$ cat config.mk
export PLATFORM = ihp-sg13g2
export DESIGN_NAME = bcd_updown_counter
export DESIGN_NICKNAME = d
export VERILOG_FILES = /design/src/rtl/bcd_pkg.sv /design/src/rtl/bcd_digit.sv /design/src/rtl/bcd_updown_counter.sv
export SDC_FILE = /design/constraint.sdc
export NUM_CORES = 1
export LEC_CHECK = 0
export ABC_AREA = 1
export BUFFER_PORTS_ARGS = -buffer_cell sg13g2_buf_2
export CAP_MARGIN = 10
export CORE_MARGIN = 18
export CORE_UTILIZATION = 58
export CTS_CLUSTER_SIZE = 6
export DETAILED_ROUTE_END_ITERATION = 10
export GPL_ROUTABILITY_DRIVEN = 0
export PLACE_DENSITY = 0.87
export SLEW_MARGIN = 10
export SYNTH_ARGS = -nofsm -noshare
export SYNTH_HDL_FRONTEND = slang
export SYNTH_SLANG_ARGS = --single-unit
$ cat constraint.sdc
create_clock -name i_clk -period 1.6 [get_ports i_clk]
set_clock_uncertainty 0.2 [all_clocks]
set_input_delay 0.24 -clock i_clk [delete_from_list [all_inputs] [get_ports i_clk]]
set_output_delay 0.24 -clock i_clk [all_outputs]
set_load 0.02 [all_outputs]
$ cat src/rtl/bcd_pkg.sv
// Shared BCD types, digit limits and the load-value clamp used by the BCD up/down counter.
package bcd_pkg;

    typedef logic [3:0] bcd_t;

    localparam bcd_t BCD_MAX = 4'd9;
    localparam bcd_t BCD_MIN = 4'd0;

    function automatic bcd_t bcd_sat(input bcd_t x);
        return (x > BCD_MAX) ? BCD_MAX : x;
    endfunction

endpackage

$ cat src/rtl/bcd_digit.sv
// One BCD digit of the counter chain: combinational next value plus carry/borrow out.
module bcd_digit
    import bcd_pkg::*;
(
    input  bcd_t value_i,
    input  logic step_i,
    input  logic up_i,
    input  logic cin_i,
    output bcd_t next_o,
    output logic cout_o
);

    // Next digit value; cin_i means "carry in" when counting up, "borrow in" when counting down
    always_comb begin
        next_o = value_i;
        cout_o = 1'b0;
        if (step_i && cin_i) begin
            if (up_i) begin
                if (value_i >= BCD_MAX) begin
                    next_o = BCD_MIN;
                    cout_o = 1'b1;
                end else begin
                    next_o = value_i + 4'd1;
                    cout_o = 1'b0;
                end
            end else begin
                if (value_i == BCD_MIN) begin
                    next_o = BCD_MAX;
                    cout_o = 1'b1;
                end else begin
                    next_o = value_i - 4'd1;
                    cout_o = 1'b0;
                end
            end
        end else begin
            next_o = value_i;
            cout_o = 1'b0;
        end
    end

endmodule

$ cat src/rtl/bcd_updown_counter.sv
// Multi-digit BCD up/down counter with prescaler, clear, load, tick and wrap pulses.
// Optional macro BCD_SATURATE_EN: hold at all-9 / all-0 instead of wrapping.
module bcd_updown_counter
    import bcd_pkg::*;
#(
    parameter int N_DIGITS = 4,
    parameter int TICK_DIV = 10000000
) (
    input  logic                  i_clk,
    input  logic                  i_rst_n,
    input  logic                  i_en,
    input  logic                  i_up,
    input  logic                  i_clear,
    input  logic                  i_load,
    input  logic [4*N_DIGITS-1:0] i_load_val,
    output logic [4*N_DIGITS-1:0] o_digits,
    output logic                  o_tick,
    output logic                  o_wrap
);

    localparam int PW = (TICK_DIV > 1) ? $clog2(TICK_DIV) : 1;
    localparam logic [PW-1:0] PRE_LAST = PW'(TICK_DIV - 1);

    logic [PW-1:0]         pre_q, pre_d;
    logic [4*N_DIGITS-1:0] digits_q, digits_d;
    logic [4*N_DIGITS-1:0] chain_s, load_s;
    logic                  tick_q, tick_d, wrap_q, wrap_d;
    logic                  step_s, top_carry_s;

    assign step_s = i_en & (pre_q == PRE_LAST);

    for (genvar k = 0; k < N_DIGITS; k++) begin : g_digit
        logic cin_s, cout_s;
        if (k == 0) begin : g_lsd
            assign cin_s = 1'b1;
        end else begin : g_chain
            assign cin_s = g_digit[k-1].cout_s;
        end
        bcd_digit u_digit (
            .value_i (digits_q[4*k +: 4]),
            .step_i  (step_s),
            .up_i    (i_up),
            .cin_i   (cin_s),
            .next_o  (chain_s[4*k +: 4]),
            .cout_o  (cout_s)
        );
        assign load_s[4*k +: 4] = bcd_sat(i_load_val[4*k +: 4]);
    end

    assign top_carry_s = g_digit[N_DIGITS-1].cout_s;

    // Next-state selection: clear beats load beats a counting step
    always_comb begin
        digits_d = digits_q;
        pre_d    = pre_q;
        tick_d   = 1'b0;
        wrap_d   = 1'b0;
        if (i_clear) begin
            digits_d = {(4*N_DIGITS){1'b0}};
            pre_d    = {PW{1'b0}};
        end else if (i_load) begin
            digits_d = load_s;
            pre_d    = {PW{1'b0}};
        end else if (i_en) begin
            pre_d = (pre_q == PRE_LAST) ? {PW{1'b0}} : pre_q + PW'(1);
            if (step_s) begin
                tick_d = 1'b1;
                wrap_d = top_carry_s;
`ifdef BCD_SATURATE_EN
                digits_d = top_carry_s ? digits_q : chain_s;
`else
                digits_d = chain_s;
`endif
            end else begin
                digits_d = digits_q;
            end
        end else begin
            digits_d = digits_q;
            pre_d    = pre_q;
        end
    end

    // State and output pulse registers
    always_ff @(posedge i_clk or negedge i_rst_n) begin
        if (!i_rst_n) begin
            pre_q    <= {PW{1'b0}};
            digits_q <= {(4*N_DIGITS){1'b0}};
            tick_q   <= 1'b0;
            wrap_q   <= 1'b0;
        end else begin
            pre_q    <= pre_d;
            digits_q <= digits_d;
            tick_q   <= tick_d;
            wrap_q   <= wrap_d;
        end
    end

    assign o_digits = digits_q;
    assign o_tick   = tick_q;
    assign o_wrap   = wrap_q;

endmodule
==> results by group, run 1 <==
Logic synthesis
  – Sequential share of the synthesized area: 43.8%
  – XOR/XNOR Fraction of Synth Area: 0.927%
  – Syn Area/Cell: 13.0 um^2
  – Multiplexer share of the synthesized area: 1.93%
  – Ys Warns: 1
  – Synth Register Bits: 42
  – Synth top cells by count: inv_1, nand2_1, o21ai_1, nor2_1, dfrbpq_1
  – Cell accounting for the most synthesized area: dfrbpq_1
  – Primary FF master, synth: dfrbpq_1
  – Syn Nets: 384
  – Synth Cell Area: 4700 um^2
  – Largest cells by area after synthesis: dfrbpq_1, o21ai_1, nand2_1
  – Compound-cell area share of the yosys netlist: 17.5%
  – Post-synth top area share: a little over two fifths
  – Syn Inst Count: ~360
  – Simple-gate area share of the yosys netlist: 28.3%
  – Top-count cell post-synth: inv_1
  – Largest family of logic cells by synthesized area: simple AND/OR/NAND/NOR gates
  – Unique masters post-synth: 26

Setup path
  – Path depth of the worst reg2reg path: 10
  – CP arrival: 1.57 ns
  – Worst R2R Setup Slack: -0.05 ns
  – Worst Setup Path Type: flop to flop
  – Worst r2r dst: o_digits[4]$_DFFE_PN0P_
  – CP startpoint: pre_q[20]$_DFFE_PN0P_
  – CP Launch Type: flop
  – R2r startpoint: pre_q[20]$_DFFE_PN0P_
  – CP Max Fanout: 5
  – Worst Setup End Kind: flop
  – CP Data Required Time: 1.51 ns
  – Worst setup endpoint: o_digits[4]$_DFFE_PN0P_

CTS
  – Clock tree sinks: 42
  – Clock Latency Late Sink: 0.23 ns
  – TritonCTS buffer count: 9
  – Hold-fix buffers, CTS: 0
  – H-Tree Depth: 3
  – CTS tree: done
  – Root Driver: buf_4
  – Clock buffer depth: 2
  – Reg clk slew, reported paths: 0.05 ns

Floorplanning
  – Row count: 23
  – # Taps: 0
  – Die Span X: 126 um
  – Core area: a little under 8000 um^2
  – Starting Density: 60.5%
  – Height of the die: 126 um
  – DIE AREA: about 16,000 um^2
  – I/O pins: 40

Layout
  – P&R area growth vs syn: 20.9%
  – Ant diodes: 0
  – Final instance area: between 5000 and 6000 um^2
  – Nets: roughly 480
  – Fin cells: 458
  – Layout cell share with drive strength beyond 1: 20.3%
  – FILL cells: 367

Placement
  – Worst Setup Slack post-DPL: -0.0614 ns
  – # port buffers: 39
  – Dpl cells: 419
  – DP Area: 5190 um^2
  – DP Wirelength: 7270 um

STA
  – Hold WS: 0.0108 ns
  – Worst-Margin Slew: roughly 0.20 ns
  – RSZ-0062 raised after global routing: true
  – Max Slew Vio Count: 0
  – Final setup fails: 14
  – Tmin final: ~1.7 ns
  – Final worst slack: -0.0545 ns
  – Fmax: 604 MHz
  – Slew HR: 91.8%
  – Final Cycle Share: 103%
  – Pins over their fanout limit: 0
  – Final Hold Vio Count: 0

Drt
  – DR WL/cell: 21.4 um
  – Via/cell ratio: around 6.0
  – 1st-iter DRT viols: 190
  – Number of remaining DRC errors: 0
  – Antenna Nets Post-Route: 0
  – First-pass DRT Iterations: 4
  – DR vias: around 2,800
  – Post-Route WL: 9820 um

Power and ir drop
  – Power per standard cell area: 409 nW/um^2
  – Total power: 2.32 mW
  – Static Leak: 161 nW
  – Peak supply drop: 0.00520 V
  – Clock share of power: roughly a fifth
  – Switch Pwr: 0.500 mW
  – Internal power: 1.82 mW
  – Sw Share: 21.5%
  – Flop pwr share: 64.8%
  – Logic pwr share: around 15%

Global route
  – GR Util All Layers: 8.43%
  – First-pass GRT wire length: ~15,000 um
  – Number of global-route vias before repair: 2,613
  – Grt ovf: 0
  – Initial antenna violation count: 0
  – Largest net degree at the start of global routing: 9

Run status
  – Failing checks: negative setup slack
  – Outcome: finished with violations

Worst hold path
  – Hold Path Class: input port to flop
  – Worst Min Path Start: i_load_val[0]

Job
  – Max Cap Violations: 0
layout make-up:
type / count / area [um^2] / share of cell area (%)
flip-flops and latches: 42 / 2070 / 36.4
multi-input cells: 257 / 2380 / 41.9
clock buffers: 9 / 131 / 2.30
clock inverters: 6 / 32.7 / 0.575
repair buffers: 87 / 749 / 13.2
inverters: 57 / 318 / 5.59
flip-flops by register name, summed over array words and instances, names as in the netlist:
register,flops
o_digits,16
o_tick,1
o_wrap,1
pre_q,24
through the flow:
step | utilization (%) | TNS [ns]
after floorplan | - | 0
after global placement | 66.8 | 0
after detailed placement | 66.8 | -0.151
after CTS | 69.8 | 0
after global routing | 73.2 | -2.38
final | 73.2 | -0.418
worst min path at each step:
stage / end / slack, ns / cells past startpoint
global route: pre_q[23]$_DFFE_PN0P_ / 0.006 / 1
global placement: pre_q[6]$_DFFE_PN0P_ / 0.09 / 1
detailed placement: pre_q[6]$_DFFE_PN0P_ / 0.1 / 1
CTS: o_digits[0]$_DFFE_PN0P_ / 0.005 / 3
finish: o_digits[0]$_DFFE_PN0P_ / 0.01 / 3
floorplan: pre_q[6]$_DFFE_PN0P_ / 0.07 / 1
repair_timing:
action | CTS | global route
setup endpoints to repair | 8 | 25
endpoints found under the hold margin | 0 | 0
setup buffers | 5 | 21
gates resized for setup | 5 | 31
pin swaps | 2 | 16
worst max-delay path, stage by stage, from the launching register on:
cell and delay (ns):
dfrbpq_2 0.22, inv_4 0.04, nor4_2 0.12, inv_1 0.08
nor3_2 0.14, nand3_1 0.15, buf_2 0.11, buf_2 0.07
o21ai_1 0.10, buf_2 0.14, mux2_1 0.17
logic make-up after synthesis:
group	Yosys count
xor+xnor	3
simple gates	160
compound gates	89
flops	42
mux	5
buf+inv	63
routing by layer:
| layer | wire (um) | track usage (%) | vias up | share of wire (%) |
|---|---|---|---|---|
| Metal5 | 0 | 0 | - | 0 |
| Metal2 | 5150 | 22.1 | 1253 | 52 |
| Metal3 | 4090 | 12.6 | 104 | 42 |
| Metal1 | - | - | 1411 | - |
| Metal4 | 576 | 0.242 | 0 | 5.9 |
layout by cell type, fill, tap and decap left out, types with 3 or more instances in the layout:
| master | synthesis | final |
|---|---|---|
| nor2_1 | 46 | 40 |
| buf_4 | 0 | 9 |
| buf_1 | 5 | 38 |
| xnor2_1 | 3 | 3 |
| nor3_2 | 2 | 6 |
| nand2b_1 | 3 | 3 |
| nand2_1 | 50 | 47 |
| and2_1 | 3 | 3 |
| a21oi_1 | 38 | 36 |
| nor2_2 | 1 | 7 |
| nor2b_1 | 6 | 6 |
| dfrbpq_1 | 42 | 35 |
| nor3_1 | 17 | 13 |
| nand3_1 | 18 | 18 |
| nand4_1 | 3 | 3 |
| nand2_2 | 4 | 7 |
| buf_2 | 1 | 47 |
| o21ai_1 | 47 | 47 |
| dfrbpq_2 | 0 | 7 |
| mux2_1 | 5 | 5 |
| inv_1 | 57 | 61 |
power groups by stage:
| stage | logic (mW) | registers [mW] | clock network [mW] |
|---|---|---|---|
| 5_1_grt | 0.385 | 1.51 | 0.520 |
| 6_report | 0.349 | 1.51 | 0.468 |
| 3_5_place_dp | 0.322 | 1.52 | 0 |
| 2_1_floorplan | 0.174 | 1.54 | 0 |
| 4_1_cts | 0.325 | 1.50 | 0.476 |
| 3_3_place_gp | 0.309 | 1.52 | 0 |
Power figures use the tool's default switching activity.
==> run 2: changes to the inputs <==
--- a/config.mk
+++ b/config.mk
@@ -13,7 +13,7 @@
 export CTS_CLUSTER_SIZE = 6
 export DETAILED_ROUTE_END_ITERATION = 10
 export GPL_ROUTABILITY_DRIVEN = 0
-export PLACE_DENSITY = 0.87
+export PLACE_DENSITY = 0.91
 export SLEW_MARGIN = 10
 export SYNTH_ARGS = -nofsm -noshare
 export SYNTH_HDL_FRONTEND = slang
==> run 2 against run 1 <==
  * The run still ends with negative setup slack unresolved
  * Design area down 2.1%
  * Register-to-register slack about the same
  * First-iteration DRC count shrank 6.3%
  * Count of clock-buffer cells in the layout did not move
  * Combinational power shrank 5.7%
  * Worst setup slack lost 0.014 ns
  * Power shrank 0.70%
  * Hold slack improved by 0.017 ns
  * Cell count down 1.5%
  * Sequential cell count unchanged
==> results by group, run 2 (synthesis results as in run 1) <==
Run status
  – Outcome: finished with violations
  – Failing checks: negative setup slack

CTS
  – Root Driver: buf_4
  – CTS tree: done
  – Clock buffer depth: 2
  – H-Tree Depth: 3
  – Clock Latency Late Sink: 0.23 ns
  – Reg clk slew, reported paths: 0.05 ns
  – Clock tree sinks: 42
  – TritonCTS buffer count: 9

Setup path
  – CP Launch Type: flop
  – Worst Setup End Kind: flop
  – CP Data Required Time: 1.52 ns
  – CP Max Fanout: 5
  – CP arrival: 1.59 ns
  – Worst Setup Path Type: flop to flop

Placement
  – # port buffers: 39
  – DP Wirelength: 7170 um

Floorplanning
  – Starting Density: between 60 and 70%
  – Height of the die: 126 um
  – Row count: 23
  – Die Span X: ~130 um
  – # Taps: 0
  – I/O pins: 40
  – DIE AREA: approximately 16,000 um^2
  – Core area: 7760 um^2

Global route
  – First-pass GRT wire length: 14,900 um
  – Initial antenna violation count: 0
  – Largest net degree at the start of global routing: 9
  – Number of global-route vias before repair: between 2,000 and 3,000
  – GR Util All Layers: under 10%
  – GR Util Metal4: 0%
  – Grt ovf: 0
  – Grt peak-use layer: Metal2
  – Global Route Metal2 Usage: a little over a fifth
  – Metal3 Use GR: 12.5%

Drt
  – Antenna Nets Post-Route: 0
  – 1st-iter DRT viols: roughly 180
  – Metal3 WL: 4080 um
  – WL Metal2: 4880 um
  – First-pass DRT Iterations: 4
  – Via/cell ratio: 6.10
  – Post-Route WL: around 9500 um
  – DR WL Metal4: 512 um
  – Number of remaining DRC errors: 0
  – DR vias: 2,751
  – DR WL/cell: 21.0 um

Layout
  – P&R area growth vs syn: 18.4%
  – Nets: 469
  – Largest reg by FF count: pre_q
  – Layout cell share with drive strength beyond 1: between 10% and 20%
  – Largest register FFs: 24
  – Most common cell after layout, fill and taps aside: inv_1
  – Most frequent cells in the layout: inv_1, nand2_1, o21ai_1, buf_2, nor2_1
  – Post-layout util: 71.7%
  – Ant diodes: 0

Power and ir drop
  – Peak supply drop: approximately 0.0048 V
  – Static Leak: 169 nW
  – Power per standard cell area: around 410 nW/um^2

STA
  – Max Slew Vio Count: 0
  – Final worst slack: -0.0684 ns
  – Fmax: 599 MHz
  – RSZ-0062 raised after global routing: true
  – Hold WS: 0.0282 ns
  – Slew HR: 89.1%
  – Pins over their fanout limit: 0
  – Final setup fails: 6
  – Final Cycle Share: 104%
  – Worst-Margin Slew: 0.273 ns
  – Tmin final: roughly 1.7 ns
  – Final Hold Vio Count: 0
  – Setup TNS: -0.281 ns

Worst hold path
  – Hold Path Class: input port to flop

Job
  – Max Cap Violations: 0
[run 2: cell types whose count changed in the layout (fill, tap and decap cells not counted), sizes merged]
cell / before / now
buf: 96 / 88
dlygate4sd3: 0 / 1
[run 2: worst max-delay path, stage by stage, from the launching register on]
cell,delay [ns]
dfrbpq_1,0.21
nor2b_2,0.13
nand3_1,0.15
nor3_2,0.15
nand4_1,0.19
nor3_2,0.21
nand3_1,0.14
buf_1,0.10
a21oi_2,0.06
a21oi_1,0.04
[run 2: path summary, 6_finish.rpt]
check,start,end,slack [ns],depth (start not counted)
setup / recovery,pre_q[2]$_DFFE_PN0P_,pre_q[22]$_DFFE_PN0P_,-0.07,9
hold / removal,i_load_val[0],o_digits[0]$_DFFE_PN0P_,0.03,3
setup reg to reg,pre_q[2]$_DFFE_PN0P_,pre_q[22]$_DFFE_PN0P_,-0.07,9
hold reg to reg,pre_q[11]$_DFFE_PN0P_,pre_q[11]$_DFFE_PN0P_,0.10,2
max in group asynchronous,i_rst_n,o_digits[6]$_DFFE_PN0P_,0.78,3
min in group asynchronous,i_rst_n,o_digits[8]$_DFFE_PN0P_,0.06,1
[run 2: area by class of cell]
| class | instances | area, um^2 |
|---|---|---|
| clock inverters | 6 | 32.7 |
| clock buffers | 9 | 131 |
| fillers | 365 | 2200 |
| repair buffers | 80 | 679 |
| inverters | 57 | 310 |
| flip-flops and latches | 42 | 2070 |
| multi-input cells | 257 | 2340 |
[run 2: power breakdown]
group	total [mW]	internal, mW	switching, mW
Clock	0.470	0.218	0.252
Sequential	1.51	1.47	0.0341
Combinational	0.329	0.123	0.206
[run 2: layer usage]
layer / vias to the layer above / part of all wire, %
Metal2: 1243 / 52
Metal5: - / 0
Metal3: 109 / 43
Metal1: 1399 / -
Metal4: 0 / 5.4
[run 2: stage by stage]
step	total power [mW]	std cells	instance area (um^2)	setup WS, ns
final	2.31	451	5560	-0.0684
after global routing	2.40	451	5560	-0.171
after CTS	2.30	435	5370	0.0238
after detailed placement	1.84	418	5180	-0.0195
after global placement	1.83	418	5180	0.0668
after floorplan	1.71	362	4700	0.137
[run 2: timing repair]
item                                   in CTS  in global routing
setup endpoints to repair                   4                 21
pin swaps                                   2                 13
hold buffers                                0                  1
setup buffers                               2                 15
endpoints found under the hold margin       0                  1
gates resized for setup                     2                 19
